This design was run with a modified .lib file in place of the original IHP SG13G2 PDK's. Gate delays, capacitances and power were changed (see the excerpt below), so these are not the results of the original IHP SG13G2. The PDK's .lef, .gds and wire RC files are unchanged.

File: config.mk
export PLATFORM = ihp-sg13g2
export DESIGN_NAME = mmio_uart_tx_flat
export DESIGN_NICKNAME = d
export VERILOG_FILES = /design/src/rtl/mmio_uart_tx_if.sv /design/src/rtl/mmio_uart_tx.sv /design/src/flat_wrapper.sv
export SDC_FILE = /design/constraint.sdc
export NUM_CORES = 1
export LEC_CHECK = 0
export BUFFER_PORTS_ARGS = -buffer_cell sg13g2_buf_1
export CORE_UTILIZATION = 53
export DETAILED_ROUTE_END_ITERATION = 8
export LIB_FILES = /design/modified/sg13g2_stdcell_typ_1p20V_25C.lib
export PLACE_DENSITY = 0.78
export SLEW_MARGIN = 20
export SYNTH_ARGS = -nofsm -noshare
export SYNTH_HDL_FRONTEND = slang
export SYNTH_SLANG_ARGS = --single-unit
File: constraint.sdc
create_clock -name clk -period 2.55 [get_ports clk]
set_input_delay 0.51 -clock clk [delete_from_list [all_inputs] [get_ports clk]]
set_output_delay 0.51 -clock clk [all_outputs]
set_load 0.01 [all_outputs]
File: src/rtl/mmio_uart_tx_if.sv
// Data-memory bus bundle for the mmio_uart_tx responder.
// The cpu side is the master; the peripheral answers with rd_data and hit.
interface mmio_uart_tx_if;
    logic        wr_sig;
    logic [31:0] wr_data;
    logic [31:0] addr;
    logic [31:0] rd_data;
    logic        hit;

    modport master (output wr_sig, wr_data, addr, input rd_data, hit);
    modport slave  (input wr_sig, wr_data, addr, output rd_data, hit);
endinterface

File: src/rtl/mmio_uart_tx.sv
// Memory-mapped 8N1 UART transmitter with TX FIFO and programmable baud divisor.
// Optional UART_TX_IRQ_EN adds a registered irq output and the STATUS irq_en bit.
//
//   state | meaning
//   IDLE  | line high; pops the FIFO head and latches the divisor when data is queued
//   START | start bit (low) for div cycles
//   DATA  | eight data bits, LSB first, div cycles each
//   STOP  | stop bit (high) for div cycles
module mmio_uart_tx #(
    parameter logic [31:0] BASE_ADDR   = 32'h0000_1000,
    parameter int          FIFO_DEPTH  = 8,
    parameter logic [15:0] DEFAULT_DIV = 16'd868
) (
    input  logic           clk,
    input  logic           reset_n,
    mmio_uart_tx_if.slave  bus,
    output logic           tx
`ifdef UART_TX_IRQ_EN
    ,
    output logic           irq
`endif
);

    localparam int PW = $clog2(FIFO_DEPTH);
    localparam int CW = PW + 1;

    typedef enum logic [1:0] {IDLE, START, DATA, STOP} state_t;

    state_t        state;
    logic [7:0]    fifo_mem [FIFO_DEPTH];
    logic [PW-1:0] rd_ptr;
    logic [PW-1:0] wr_ptr;
    logic [CW-1:0] count;
    logic          overflow;
    logic          irq_en;
    logic [15:0]   divisor;
    logic [15:0]   div_eff;
    logic [15:0]   div_shadow;
    logic [15:0]   cnt;
    logic [7:0]    shift;
    logic [2:0]    bit_idx;

    logic [1:0]    sel;
    logic          wr_en;
    logic          push;
    logic          pop;
    logic          status_wr;
    logic          div_wr;
    logic          empty;
    logic          full;
    logic          busy;
    logic          unused_bits;

    assign sel       = bus.addr[3:2];
    assign bus.hit   = (bus.addr[31:4] == BASE_ADDR[31:4]);
    assign wr_en     = bus.wr_sig & bus.hit;
    assign push      = wr_en & (sel == 2'd0);
    assign status_wr = wr_en & (sel == 2'd1);
    assign div_wr    = wr_en & (sel == 2'd2);
    assign empty     = (count == '0);
    assign full      = (count == CW'(FIFO_DEPTH));
    assign busy      = (state != IDLE);
    assign pop       = (state == IDLE) & ~empty;
    assign div_eff   = (divisor == 16'd0) ? 16'd1 : divisor;

    assign unused_bits = ^{bus.wr_data[31:16], bus.addr[1:0]};

    always_comb begin
        bus.rd_data = 32'd0;
        if (bus.hit) begin
            case (sel)
                2'd1:    bus.rd_data = {27'd0, irq_en, overflow, busy, full, empty};
                2'd2:    bus.rd_data = {16'd0, divisor};
                default: bus.rd_data = 32'd0;
            endcase
        end
    end

    always_ff @(posedge clk) begin
        if (push && !full) begin
            fifo_mem[wr_ptr] <= bus.wr_data[7:0];
        end
    end

    // A push into a full FIFO is dropped even when a pop frees a slot the same cycle.
    always_ff @(posedge clk) begin
        if (reset_n) begin
            rd_ptr   <= '0;
            wr_ptr   <= '0;
            count    <= '0;
            overflow <= 1'b0;
        end else begin
            if (push && !full) begin
                wr_ptr <= wr_ptr + PW'(1);
            end
            if (pop) begin
                rd_ptr <= rd_ptr + PW'(1);
            end
            case ({push & ~full, pop})
                2'b10:   count <= count + CW'(1);
                2'b01:   count <= count - CW'(1);
                default: count <= count;
            endcase
            if (push && full) begin
                overflow <= 1'b1;
            end else if (status_wr && bus.wr_data[3]) begin
                overflow <= 1'b0;
            end
        end
    end

    always_ff @(posedge clk) begin
        if (reset_n) begin
            divisor <= DEFAULT_DIV;
        end else if (div_wr) begin
            divisor <= bus.wr_data[15:0];
        end
    end

`ifdef UART_TX_IRQ_EN
    always_ff @(posedge clk) begin
        if (reset_n) begin
            irq_en <= 1'b0;
            irq    <= 1'b0;
        end else begin
            if (status_wr) begin
                irq_en <= bus.wr_data[4];
            end
            irq <= irq_en & empty & ~busy;
        end
    end
`else
    assign irq_en = 1'b0;
`endif

    // tx follows the state one cycle late so the line is always a flop output.
    always_ff @(posedge clk) begin
        if (reset_n) begin
            state      <= IDLE;
            tx         <= 1'b1;
            cnt        <= 16'd0;
            div_shadow <= 16'd1;
            shift      <= 8'd0;
            bit_idx    <= 3'd0;
        end else begin
            case (state)
                IDLE: begin
                    tx <= 1'b1;
                    if (!empty) begin
                        shift      <= fifo_mem[rd_ptr];
                        div_shadow <= div_eff;
                        cnt        <= div_eff - 16'd1;
                        state      <= START;
                    end
                end
                START: begin
                    tx <= 1'b0;
                    if (cnt == 16'd0) begin
                        cnt     <= div_shadow - 16'd1;
                        bit_idx <= 3'd0;
                        state   <= DATA;
                    end else begin
                        cnt <= cnt - 16'd1;
                    end
                end
                DATA: begin
                    tx <= shift[0];
                    if (cnt == 16'd0) begin
                        cnt   <= div_shadow - 16'd1;
                        shift <= shift >> 1;
                        if (bit_idx == 3'd7) begin
                            state <= STOP;
                        end else begin
                            bit_idx <= bit_idx + 3'd1;
                        end
                    end else begin
                        cnt <= cnt - 16'd1;
                    end
                end
                STOP: begin
                    tx <= 1'b1;
                    if (cnt == 16'd0) begin
                        state <= IDLE;
                    end else begin
                        cnt <= cnt - 16'd1;
                    end
                end
                default: begin
                    tx    <= 1'b1;
                    state <= IDLE;
                end
            endcase
        end
    end

endmodule

File: src/flat_wrapper.sv
// flat-port wrapper written by rule: the top's interface ports become plain ports
module mmio_uart_tx_flat 
#(
    parameter logic [31:0] BASE_ADDR   = 32'h0000_1000,
    parameter int          FIFO_DEPTH  = 8,
    parameter logic [15:0] DEFAULT_DIV = 16'd868
)
  (clk, reset_n, tx, bus_wr_sig, bus_wr_data, bus_addr, bus_rd_data, bus_hit);
  mmio_uart_tx_if bus_i ();
  input  logic clk;
  input  logic reset_n;
  output logic tx;
  input wire logic [$bits(bus_i.wr_sig)-1:0] bus_wr_sig;
  input wire logic [$bits(bus_i.wr_data)-1:0] bus_wr_data;
  input wire logic [$bits(bus_i.addr)-1:0] bus_addr;
  output wire logic [$bits(bus_i.rd_data)-1:0] bus_rd_data;
  output wire logic [$bits(bus_i.hit)-1:0] bus_hit;
  assign bus_i.wr_sig = bus_wr_sig;
  assign bus_i.wr_data = bus_wr_data;
  assign bus_i.addr = bus_addr;
  assign bus_rd_data = bus_i.rd_data;
  assign bus_hit = bus_i.hit;
  mmio_uart_tx #(.BASE_ADDR(BASE_ADDR), .FIFO_DEPTH(FIFO_DEPTH), .DEFAULT_DIV(DEFAULT_DIV)) u_core (.clk(clk), .reset_n(reset_n), .bus(bus_i), .tx(tx));
endmodule
File: ihp-sg13g2_excerpts/config.mk
# Some lines of ihp-sg13g2/config.mk
# A value set with ?= is a default, which the design's own settings replace.
export DONT_USE_CELLS += \
sg13g2_lgcp_1 \
sg13g2_sighold \
sg13g2_slgcp_1 \
sg13g2_dfrbp_2
export MIN_ROUTING_LAYER    ?= Metal2
export MAX_ROUTING_LAYER    ?= Metal5
File: ihp-sg13g2_excerpts/tech.lef
# Some lines of ihp-sg13g2/lef/sg13g2_tech.lef
LAYER Metal2
  TYPE ROUTING ;
  DIRECTION VERTICAL ;
  PITCH 0.48 ;
  WIDTH 0.20 ;
END Metal2
LAYER Metal3
  TYPE ROUTING ;
  DIRECTION HORIZONTAL ;
  PITCH 0.42 ;
  WIDTH 0.20 ;
END Metal3
LAYER Metal4
  TYPE ROUTING ;
  DIRECTION VERTICAL ;
  PITCH 0.48 ;
  WIDTH 0.20 ;
END Metal4
LAYER Metal5
  TYPE ROUTING ;
  DIRECTION HORIZONTAL ;
  PITCH 0.42 ;
  WIDTH 0.20 ;
END Metal5
# Some lines of ihp-sg13g2/lef/sg13g2_stdcell.lef
SITE CoreSite
  CLASS CORE ;
  SIZE 0.48 BY 3.78 ;
END CoreSite
File: ihp-sg13g2_excerpts/setRC.tcl
# Some lines of ihp-sg13g2/setRC.tcl
# Resistance in kohm and capacitance in pF, per um of wire. Final timing uses extracted values instead.
set_layer_rc -layer Metal2 -resistance 2.53519E-03 -capacitance 1.69121E-04
set_layer_rc -layer Metal3 -resistance 1.54329E-03 -capacitance 1.82832E-04
set_layer_rc -layer Metal4 -resistance 6.31424E-04 -capacitance 1.66454E-04
set_layer_rc -layer Metal5 -resistance 6.84051E-04 -capacitance 8.57431E-05
set_wire_rc -signal -resistance 2.07259E-03 -capacitance 1.73072E-04
set_wire_rc -clock -resistance 2.48603E-03 -capacitance 1.44812E-04
File: ihp-sg13g2_excerpts/modified/cells.lib
/* modified .lib (not the original values) */
/* An excerpt, not the whole library; the values are the modified ones that the flow read. It holds,
   for a selection of cell families, the type with the most total area after synthesis. Some cells
   of the worst setup path after synthesis are included. Some of that path's arcs have their delay
   table, with only the index points near the path's slews and loads. Of an arc's conditions, only
   those that set its delay on the path are kept. The other tables are samples, cut to their first
   index points. Everything else is left out. */
/* /design/modified/sg13g2_stdcell_typ_1p20V_25C.lib (modified) */
library (sg13g2_stdcell_typ_1p20V_25C) {
  delay_model : table_lookup;
  capacitive_load_unit (1,pf);
  leakage_power_unit : "1pW";
  time_unit : "1ns";
  voltage_unit : "1V";
  nom_voltage : 1.2;
  power_lut_template (POWER_7x7ds1) {
    variable_1 : input_transition_time;
    variable_2 : total_output_net_capacitance;
  }
  lu_table_template (TIMING_DELAY_7x7ds1) {
    variable_1 : input_net_transition;
    variable_2 : total_output_net_capacitance;
  }
  power_lut_template (passive_POWER_7x1ds1) {
    variable_1 : input_transition_time;
  }
  cell (sg13g2_a21oi_1) {
    area : 9.072;
    cell_leakage_power : 83.5682;
    pin (Y) {
      direction : "output";
      function : "!((A1*A2)+B1)";
      timing () {
        related_pin : "A1";
        timing_sense : negative_unate;
        timing_type : combinational;
        cell_rise (TIMING_DELAY_7x7ds1) {
          index_1 ("0.0186, 0.0966");
          index_2 ("0.001, 0.0234, 0.039");
          values ( \
            "0.0478484, 0.182277, 0.274111", \
            "0.0741008, 0.215385, 0.307651" \
          );
        }
      }
    }
    pin (A1) {
      direction : "input";
      capacitance : 0.00274267;
    }
    pin (A2) {
      direction : "input";
      capacitance : 0.00277504;
    }
    pin (B1) {
      direction : "input";
      capacitance : 0.00261924;
    }
  }
  cell (sg13g2_and2_1) {
    area : 9.072;
    cell_leakage_power : 85.3182;
    pin (X) {
      direction : "output";
      function : "(A*B)";
      timing () {
        related_pin : "A";
        timing_sense : positive_unate;
        timing_type : combinational;
        cell_rise (TIMING_DELAY_7x7ds1) {
          index_1 ("0.0186, 0.0966, 0.174");
          index_2 ("0.001, 0.0234");
          values ( \
            "0.0954684, 0.194518", \
            "0.141822, 0.242273", \
            "0.17224, 0.273881" \
          );
        }
      }
    }
    pin (A) {
      direction : "input";
      capacitance : 0.00302565;
    }
    pin (B) {
      direction : "input";
      capacitance : 0.00301798;
    }
  }
  cell (sg13g2_buf_1) {
    area : 7.2576;
    cell_leakage_power : 78.3251;
    pin (X) {
      direction : "output";
      function : "A";
      timing () {
        related_pin : "A";
        timing_sense : positive_unate;
        timing_type : combinational;
        cell_rise (TIMING_DELAY_7x7ds1) {
          index_1 ("0.0966, 0.174, 0.3294");
          index_2 ("0.039, 0.0648, 0.108");
          values ( \
            "0.192875, 0.26469, 0.385024", \
            "0.214343, 0.286279, 0.406452", \
            "0.246186, 0.317797, 0.437829" \
          );
        }
      }
      internal_power () {
        related_pin : "A";
        rise_power (POWER_7x7ds1) {
          index_1 ("0.0186, 0.0966, 0.174");
          index_2 ("0.001, 0.0234, 0.039");
          values ( \
            "0.00514298, 0.00551198, 0.0055025", \
            "0.00489874, 0.0052012, 0.00527032", \
            "0.00493294, 0.00515481, 0.00516257" \
          );
        }
      }
    }
    pin (A) {
      direction : "input";
      capacitance : 0.00224076;
    }
  }
  cell (sg13g2_dfrbpq_1) {
    area : 48.9888;
    cell_leakage_power : 500.306;
    pin (Q) {
      direction : "output";
      function : "IQ";
      timing () {
        related_pin : "CLK";
        timing_sense : non_unate;
        timing_type : rising_edge;
        cell_rise (TIMING_DELAY_7x7ds1) {
          index_1 ("0.0186, 0.0966, 0.174");
          index_2 ("0.001, 0.0234");
          values ( \
            "0.261041, 0.369999", \
            "0.323785, 0.433702", \
            "0.366652, 0.476367" \
          );
        }
      }
    }
    pin (CLK) {
      direction : "input";
      capacitance : 0.00229883;
      internal_power () {
        rise_power (passive_POWER_7x1ds1) {
          index_1 ("0.0186, 0.0966");
          values ( \
            "0.0121515, 0.0117266" \
          );
        }
      }
    }
    pin (D) {
      direction : "input";
      capacitance : 0.00117828;
    }
    pin (RESET_B) {
      direction : "input";
      capacitance : 0.00422193;
    }
    ff (IQ,IQN) {
      clear : "RESET_B'";
      clocked_on : "CLK";
      next_state : "D";
    }
  }
  cell (sg13g2_inv_1) {
    area : 5.4432;
    cell_leakage_power : 32.1316;
    pin (Y) {
      direction : "output";
      function : "!(A)";
      timing () {
        related_pin : "A";
        timing_sense : negative_unate;
        timing_type : combinational;
        cell_rise (TIMING_DELAY_7x7ds1) {
          index_1 ("0.0186, 0.0966");
          index_2 ("0.001, 0.0234, 0.039");
          values ( \
            "0.020976, 0.0865948, 0.1307", \
            "0.0406301, 0.129927, 0.175789" \
          );
        }
      }
    }
    pin (A) {
      direction : "input";
      capacitance : 0.00344094;
    }
  }
  cell (sg13g2_mux2_1) {
    area : 18.144;
    cell_leakage_power : 206.925;
    pin (X) {
      direction : "output";
      function : "(!S*A0)+(S*A1)";
      timing () {
        related_pin : "S";
        timing_sense : negative_unate;
        timing_type : combinational;
        when : "(A0 * !A1)";
        cell_fall (TIMING_DELAY_7x7ds1) {
          index_1 ("0.174, 0.3294");
          index_2 ("0.001, 0.0234, 0.039");
          values ( \
            "0.197131, 0.264336, 0.301462", \
            "0.228258, 0.295558, 0.332582" \
          );
        }
      }
      internal_power () {
        related_pin : "S";
        rise_power (POWER_7x7ds1) {
          index_1 ("0.0186, 0.0966");
          index_2 ("0.001, 0.0234");
          values ( \
            "0.0112552, 0.0117271", \
            "0.0111419, 0.0115899" \
          );
        }
      }
    }
    pin (A0) {
      direction : "input";
      capacitance : 0.00325324;
    }
    pin (A1) {
      direction : "input";
      capacitance : 0.00337499;
    }
    pin (S) {
      direction : "input";
      capacitance : 0.00590886;
    }
  }
  cell (sg13g2_nand2_1) {
    area : 7.2576;
    cell_leakage_power : 51.9972;
    pin (Y) {
      direction : "output";
      function : "!(A*B)";
    }
    pin (A) {
      direction : "input";
      capacitance : 0.00343426;
    }
    pin (B) {
      direction : "input";
      capacitance : 0.00354396;
    }
  }
  cell (sg13g2_nand4_1) {
    area : 10.8864;
    pin (Y) {
      direction : "output";
      function : "!(A*B*C*D)";
      timing () {
        related_pin : "D";
        timing_sense : negative_unate;
        timing_type : combinational;
        cell_fall (TIMING_DELAY_7x7ds1) {
          index_1 ("0.174, 0.3294, 0.6408");
          index_2 ("0.001, 0.0234, 0.039");
          values ( \
            "0.178365, 0.441945, 0.616006", \
            "0.215011, 0.499161, 0.677599", \
            "0.264564, 0.595552, 0.786217" \
          );
        }
      }
    }
    pin (A) {
      direction : "input";
      capacitance : 0.00341653;
    }
    pin (B) {
      direction : "input";
      capacitance : 0.0035823;
    }
    pin (C) {
      direction : "input";
      capacitance : 0.00360459;
    }
    pin (D) {
      direction : "input";
      capacitance : 0.00356921;
    }
  }
  cell (sg13g2_nor2_1) {
    area : 7.2576;
    cell_leakage_power : 58.0465;
    pin (Y) {
      direction : "output";
      function : "!(A+B)";
    }
    pin (A) {
      direction : "input";
      capacitance : 0.00370963;
    }
    pin (B) {
      direction : "input";
      capacitance : 0.00356125;
    }
  }
  cell (sg13g2_nor3_2) {
    area : 16.3296;
    pin (Y) {
      direction : "output";
      function : "!(A+B+C)";
      timing () {
        related_pin : "B";
        timing_sense : negative_unate;
        timing_type : combinational;
        cell_rise (TIMING_DELAY_7x7ds1) {
          index_1 ("0.0186, 0.0966, 0.174, 0.3294");
          index_2 ("0.001, 0.0468");
          values ( \
            "0.10481, 0.43642", \
            "0.144575, 0.483551", \
            "0.168164, 0.525973", \
            "0.197344, 0.606975" \
          );
        }
      }
    }
    pin (A) {
      direction : "input";
      capacitance : 0.00702682;
    }
    pin (B) {
      direction : "input";
      capacitance : 0.0070172;
    }
    pin (C) {
      direction : "input";
      capacitance : 0.00679766;
    }
  }
  cell (sg13g2_nor4_1) {
    area : 10.8864;
    pin (Y) {
      direction : "output";
      function : "!(A+B+C+D)";
      timing () {
        related_pin : "A";
        timing_sense : negative_unate;
        timing_type : combinational;
        cell_rise (TIMING_DELAY_7x7ds1) {
          index_1 ("0.0186, 0.0966");
          index_2 ("0.001, 0.0234");
          values ( \
            "0.187709, 0.619815", \
            "0.228681, 0.66205" \
          );
        }
      }
      timing () {
        related_pin : "D";
        timing_sense : negative_unate;
        timing_type : combinational;
        cell_rise (TIMING_DELAY_7x7ds1) {
          index_1 ("0.0966, 0.174, 0.3294");
          index_2 ("0.001, 0.0234, 0.039");
          values ( \
            "0.155099, 0.593179, 0.891689", \
            "0.185874, 0.637084, 0.935341", \
            "0.230411, 0.730513, 1.03066" \
          );
        }
      }
    }
    pin (A) {
      direction : "input";
      capacitance : 0.00364383;
    }
    pin (B) {
      direction : "input";
      capacitance : 0.00366366;
    }
    pin (C) {
      direction : "input";
      capacitance : 0.00362624;
    }
    pin (D) {
      direction : "input";
      capacitance : 0.00345576;
    }
  }
  cell (sg13g2_o21ai_1) {
    area : 9.072;
    cell_leakage_power : 65.8528;
    pin (Y) {
      direction : "output";
      function : "!((A1+A2)*B1)";
      timing () {
        related_pin : "A1";
        timing_sense : negative_unate;
        timing_type : combinational;
        cell_rise (TIMING_DELAY_7x7ds1) {
          index_1 ("0.0186, 0.0966");
          index_2 ("0.001, 0.0234");
          values ( \
            "0.098257, 0.328732", \
            "0.140162, 0.376367" \
          );
        }
      }
    }
    pin (A1) {
      direction : "input";
      capacitance : 0.00350641;
    }
    pin (A2) {
      direction : "input";
      capacitance : 0.00347422;
    }
    pin (B1) {
      direction : "input";
      capacitance : 0.00333802;
    }
  }
  cell (sg13g2_or2_1) {
    area : 9.072;
    cell_leakage_power : 67.788;
    pin (X) {
      direction : "output";
      function : "(A+B)";
      timing () {
        related_pin : "A";
        timing_sense : positive_unate;
        timing_type : combinational;
        cell_rise (TIMING_DELAY_7x7ds1) {
          index_1 ("0.0186, 0.0966, 0.174");
          index_2 ("0.001, 0.0234, 0.039");
          values ( \
            "0.0879321, 0.190852, 0.258607", \
            "0.145907, 0.249644, 0.317482", \
            "0.183295, 0.288388, 0.356162" \
          );
        }
      }
    }
    pin (A) {
      direction : "input";
      capacitance : 0.001975;
    }
    pin (B) {
      direction : "input";
      capacitance : 0.0018377;
    }
  }
  cell (sg13g2_tiehi) {
    area : 7.2576;
    cell_leakage_power : 60.3887;
    pin (L_HI) {
      direction : "output";
      function : "1";
    }
  }
  cell (sg13g2_xnor2_1) {
    area : 14.5152;
    cell_leakage_power : 179.186;
    pin (Y) {
      direction : "output";
      function : "!(A^B)";
      timing () {
        related_pin : "A";
        timing_sense : non_unate;
        timing_type : combinational;
        cell_rise (TIMING_DELAY_7x7ds1) {
          index_1 ("0.0186, 0.0966");
          index_2 ("0.001, 0.0234, 0.039");
          values ( \
            "0.0571159, 0.195736, 0.290164", \
            "0.0860347, 0.229512, 0.324323" \
          );
        }
      }
    }
    pin (A) {
      direction : "input";
      capacitance : 0.00652128;
    }
    pin (B) {
      direction : "input";
      capacitance : 0.00590244;
    }
  }
}
Results with the modified .lib:
# Word level (Yosys, flattened, before mapping)
# Memory sizes are Yosys's and may differ from the RTL's. A register that Yosys moved wholly into a read port is not among the register bits.
# Index checks and enable logic that the tools add are counted.
dict set report totals {
  latchBits 0
  ff_bits 73
  romBits 0
  ram_bits 64
  n_memories 1
  input_bits 67
}
# memory depth width rd rd_ports_with_merged_regs wr line_no
set mem_list {}
lappend mem_list {u_core.fifo_mem 8 8 1 1 1 mmio_uart_tx.sv:30} ;# logic [7:0] fifo_mem [FIFO_DEPTH];
dict set report classes {
  eq_ne 17
  magnitude_cmp 0
  n_div 0
  n_addsub 8
  mux 28
  bitwise_logic 8
  n_shift 0
  n_reduce_logical 21
  multipliers 0
}
# cell n
set op_table {}
lappend op_table {{$mux 16} 5}
lappend op_table {{$pmux 16 s3} 1}
lappend op_table {{$sub 16x1->16 const B} 3}
lappend op_table {{$logic_not 16->1} 2}
lappend op_table {{$pmux 16 s2} 1}
lappend op_table {{$eq 28x9->1 const B} 1}
lappend op_table {{$mux 8} 2}
lappend op_table {{$pmux 8 s2} 1}
lappend op_table {{$mux 3} 5}
lappend op_table {{$mux 2} 5}
lappend op_table {{$reduce_bool 2->1} 5}
lappend op_table {{$add 3x1->3 const B} 3}
lappend op_table {{$eq 2x2->1 const B} 4}
lappend op_table {{$ne 2x1->1 const B} 4}
lappend op_table {{$pmux 2 s4} 1}
lappend op_table {{$pmux 4 s2} 1}
lappend op_table {{$and 1x1->1} 6}
lappend op_table {{$eq 2x1->1 const B} 3}
lappend op_table {{$ne 2x2->1 const B} 3}
lappend op_table {{$pmux 3 s2} 1}
lappend op_table {{$reduce_and 5->1} 1}
lappend op_table {{$add 4x1->4 const B} 1}
lappend op_table {{$eq 4x4->1 const B} 1}
lappend op_table {{$logic_not 2->1} 2}
lappend op_table {{other kinds (12)} 20}

# Longest topological paths before layout
dict set report logic_depth {
  word_depth 6
  ltp_mapped 9
}

# Worst setup path before layout
# No wires, ideal clock.
dict set report synth_timing {
  path_kind {input to register}
  start {in bus_addr[7]}
  end {mem u_core.fifo_mem[1][3]}
  setup_time_ps 205
  arrival_time_ps 2249
  required_time_ps 2345
  slack_ps 96
  stages 8
  cell_sequence {nor4_1 > nand4_1 > nor3_2 > nand3_1 > buf_1 > nor4_1 > buf_1 > mux2_1}
}
dict set report synth_between {
  elab_chain_cells 6
}
# element line_no
set synth_lines {}
lappend synth_lines {{start, declared} flat_wrapper.sv:15} ;# input wire logic [$bits(bus_i.addr)-1:0] bus_addr;
lappend synth_lines {{$eq 28x9->1} mmio_uart_tx.sv:55} ;# assign bus.hit = (bus.addr[31:4] == BASE_ADDR[31:4]);
lappend synth_lines {{$and 1x1->1} mmio_uart_tx.sv:56} ;# assign wr_en = bus.wr_sig & bus.hit;
lappend synth_lines {{$and 1x1->1} mmio_uart_tx.sv:57} ;# assign push = wr_en & (sel == 2'd0);
lappend synth_lines {{$logic_and 1x1->1} mmio_uart_tx.sv:80} ;# if (push && !full) begin
lappend synth_lines {{$mux 1} mmio_uart_tx.sv:80}
lappend synth_lines {{$mux 1 (implied by the code)} mmio_uart_tx.sv:81} ;# fifo_mem[wr_ptr] <= bus.wr_data[7:0];
lappend synth_lines {{end, declared} mmio_uart_tx.sv:30}
# No other way between the ends.

# Worst setup path in the final report
dict set report layout_timing {
  start {in bus_addr[9]}
  end {out bus_rd_data[11]}
}
dict set report layout_between {
  elab_chain_cells 2
}
# element line_no
set layout_lines {}
lappend layout_lines {{$eq 28x9->1} mmio_uart_tx.sv:55}
lappend layout_lines {{$mux 16} mmio_uart_tx.sv:70} ;# if (bus.hit) begin
lappend layout_lines {{end, declared} flat_wrapper.sv:16} ;# output wire logic [$bits(bus_i.rd_data)-1:0] bus_rd_data;
# No other way between the ends.

# Use of the excerpt's cells after synthesis
# cell n area_um2
set synth_cells_by_type {}
lappend synth_cells_by_type {dfrbpq_1 140 6858.4}
lappend synth_cells_by_type {mux2_1 86 1560.4}
lappend synth_cells_by_type {buf_1 107 776.6}
lappend synth_cells_by_type {a21oi_1 72 653.2}
lappend synth_cells_by_type {nand2_1 72 522.5}
lappend synth_cells_by_type {o21ai_1 44 399.2}
lappend synth_cells_by_type {nor2_1 46 333.8}
lappend synth_cells_by_type {and2_1 34 308.4}
lappend synth_cells_by_type {nor4_1 28 304.8}
lappend synth_cells_by_type {xnor2_1 16 232.2}
lappend synth_cells_by_type {nand4_1 17 185.1}
lappend synth_cells_by_type {or2_1 12 108.9}
lappend synth_cells_by_type {inv_1 14 76.2}
lappend synth_cells_by_type {nor3_2 2 32.7}
lappend synth_cells_by_type {tiehi 1 7.3}
lappend synth_cells_by_type {{types not in the excerpt (22)} 172 2365.6}
lappend synth_cells_by_type {{all cells} 863 14725.3}

# Worst setup path after synthesis, arc by arc
# No wires, ideal clock.
dict set report synth_path_start {
  path_kind {input to register}
  port_arrival_ns 0.5100
}
# cell arc edge_in_out input_slew_ns output_load_pF arc_delay_ns t_out_ns
set synth_arcs {}
lappend synth_arcs {nor4_1 {A -> Y} {fall -> rise} 0.0000 0.0037 0.2303 0.7403}
lappend synth_arcs {nand4_1 {D -> Y} {rise -> fall} 0.2015 0.0070 0.2566 0.9969}
lappend synth_arcs {nor3_2 {B -> Y} {fall -> rise} 0.1734 0.0192 0.3100 1.3069}
lappend synth_arcs {nand3_1 {A -> Y} {rise -> fall} 0.2728 0.0022 0.1554 1.4623}
lappend synth_arcs {buf_1 {A -> X} {fall -> fall} 0.1199 0.0298 0.1630 1.6252}
lappend synth_arcs {nor4_1 {D -> Y} {fall -> rise} 0.0998 0.0023 0.1812 1.8065}
lappend synth_arcs {buf_1 {A -> X} {rise -> rise} 0.1779 0.0477 0.2394 2.0459}
lappend synth_arcs {mux2_1 {S -> X} {rise -> fall} 0.2023 0.0012 0.2034 2.2492}
dict set report synth_capture {
  arrival_time_ns 2.2492
  required_time_ns 2.3455
  slack_ns 0.0963
}

Results with the modified .lib:
==> results_dict.tcl <==
set metrics [dict create \
    pwr_density_cell_nw_per_um2 430.5 \
    synth-xor-area-share_pct 2.070 \
    viasPerCell 6.030 \
    grt-ovfl-total 0 \
    setup_viol 6 \
    wl_metal2_um 16430 \
    holdCritPathClass "in2reg" \
    area_growth_pct 23.31 \
    final_common_cell "buf_1" \
    avgSynthCellArea_um2 17.06 \
    wl_metal4_um 1537 \
    cts_tree "done" \
    final_core_util_pct 67.27 \
    nets 1205 \
    wl_um 30250 \
    wl_per_cell_um 26.35 \
    num_vias 6922 \
    synth_flop_cell "dfrbpq_1" \
    vdd_ir_drop_max_mv 5.854 \
    grt_pass1_wl_um 47580 \
    grt_max_degree 17 \
    synth_compound_area_share_pct 9.867 \
    cts.clk_slew.worst_paths_ps 20 \
    clock_latency_ps 370 \
    synth_comb_area_leader "simple AND/OR/NAND/NOR gates" \
    route.detailed.drc 0 \
    crit_type "in2out" \
    root_buffer "buf_8" \
    cp.arrival_ps 2080 \
    cts_hold_buffers 0 \
    grt_util_all_layers_pct 9.971 \
    taps 0 \
    clock-sinks 140 \
    place.gp.congestion 0.5085 \
    synth_cells 863 \
    finalHoldViolCount 0 \
    synth_mux_area_share_pct 14.74 \
    start_kind "input port" \
    critPathCaptureType "primary output" \
    numCtsBuffers 49 \
    netlist_area_um2 14730 \
    max_freq_mhz 386.0 \
    cp-startpoint "bus_addr[9]" \
    dieHeight_um 201.7 \
    firstDrtPassIters 4 \
    grt_pass1_vias 7018 \
    fanout_violations 1 \
    htree_levels 5 \
    status "finished with violations" \
    antenna_cells 0 \
    row_count 43 \
    path_max_fanout 8 \
    ioPinCount 101 \
    port_buffers 66 \
    wl_metal3_um 12230 \
    crit_required_ps 2040 \
    yosysSeqAreaShare_pct 46.58 \
    p_leak_uw 0.6411 \
    drtAntennaViolNets 0 \
    skew_ps 10.21 \
    ys_warn_count 1 \
    synth_seq_cells 140 \
    fin_crit_sh_pct 101.6 \
    cap_violations 0 \
    worst_pin_slew_ps 508.7 \
    clk_path_buf_depth 3 \
    drt_iter0_markers 504 \
    worst_slack_ps -40.99 \
    synth_cell_types 37 \
    timing.hold.ws_ps 389.3 \
    slew_viol_final 0 \
    setup_tns_ps -169.6 \
    fin_crit_ps 2591 \
    die_area_um2 40680 \
    die_w_um 201.7 \
    worstHoldStart "bus_wr_data[2]" \
    start_util_pct 54.55 \
    hpwl_um 22800 \
    layout-drive-gt1-share_pct 9.408 \
    violations "max-fanout violations, negative setup slack" \
    yosys.area_share.simple_pct 20.10 \
    placeableCoreArea_um2 26990 \
    maxSlewHeadroom_pct 79.71 \
    final_cell_mix "buf_1, dfrbpq_1, tiehi" \
    rr_startpoint "u_core.cnt[2]$_SDFFE_PP0P_" \
    antenna_found_initial 0 \
]
-- synth_stat cells, types with 6 or more instances --
cell type,n,area (um2)
and2_1,34,308.4
nand4_1,17,185.1
mux2_1,86,1560
or4_1,6,87.09
a221oi_1,13,188.7
dfrbpq_1,140,6858
a21oi_1,72,653.2
nand2b_1,9,81.65
or2_1,12,108.9
nand3_1,27,244.9
mux4_1,16,609.6
inv_1,14,76.20
nor2b_1,19,172.4
o21ai_1,44,399.2
nand2_1,72,522.5
nor2_1,46,333.8
xnor2_1,16,232.2
nor3_1,28,254.0
buf_1,107,776.6
nor4_1,28,304.8
a21o_1,9,114.3
a22oi_1,9,97.64
-- path summary, 6_finish.rpt --
path / to / slack, ps / cells after the start
max: bus_rd_data[11] / -40 / 10
min: u_core.fifo_mem[1][2]$_DFFE_PP_ / 390 / 2
max reg2reg: u_core.cnt[3]$_SDFFE_PP0P_ / 130 / 9
min reg2reg: u_core.shift[2]$_SDFFE_PP0P_ / 470 / 2
-- repair_timing --
item,4_1_cts,5_1_grt
setup endpoints to repair,6,18
pin swaps,2,5
resized for setup,1,12
setup buffers,0,2
endpoints found under the hold margin,0,0
-- flip-flops by register name (all words and copies together), names as in the netlist, named ones only --
register	flops
u_core.divisor	16
u_core.tx	1
u_core.cnt	16
u_core.wr_ptr	3
u_core.rd_ptr	3
u_core.div_shadow	16
u_core.overflow	1
u_core.shift	8
u_core.count	4
u_core.bit_idx	3
u_core.state	2
u_core.fifo_mem	64
-- area by class of cell --
type / instances / area (um2)
sequential: 140 / 6858
clock buffer: 61 / 1613
tie: 156 / 1132
inverter: 14 / 76.20
multi-input combinational: 592 / 6935
fill: 1261 / 8836
timing repair buffer: 185 / 1544
-- cell families after synthesis --
kind of cell,after synthesis
AOI/OAI and AO/OA,147
xor gates and xnor gates,21
buffers and inverters,129
DFF,140
muxes,102
other,2
and+or+nand+nor,322
-- worst max-delay path: stages --
cell	delay, ps
buf_1	70
nor4_2	280
nand4_1	290
nor3_2	210
buf_2	150
and2_1	170
buf_8	110
buf_16	80
and2_1	120
buf_1	100
-- report_power, final --
part	total (uW)	internal, uW	switching [uW]
logic	1690	719	971
registers	3620	3490	129
clock network	2510	1750	755
-- through the flow --
stage	cells	power (uW)	cell area [um2]	setup WS (ps)
final	1148	7818	18160	-40.99
after global routing	1148	8108	18160	-107.2
after CTS	1146	7801	18050	18.03
after detailed placement	1085	5291	16440	-52.89
after global placement	1085	5263	16440	-52.26
after floorplan	1017	4910	15840	96.27
-- metal layers --
metal,vias up,global-route usage (%),part of all wire [%]
Metal1,3544,-,-
Metal2,3138,26.75,54
Metal3,235,14.35,40
Metal4,5,0.2279,5.1
Metal5,-,0,0.21
(Power assumes the default switching activity.)
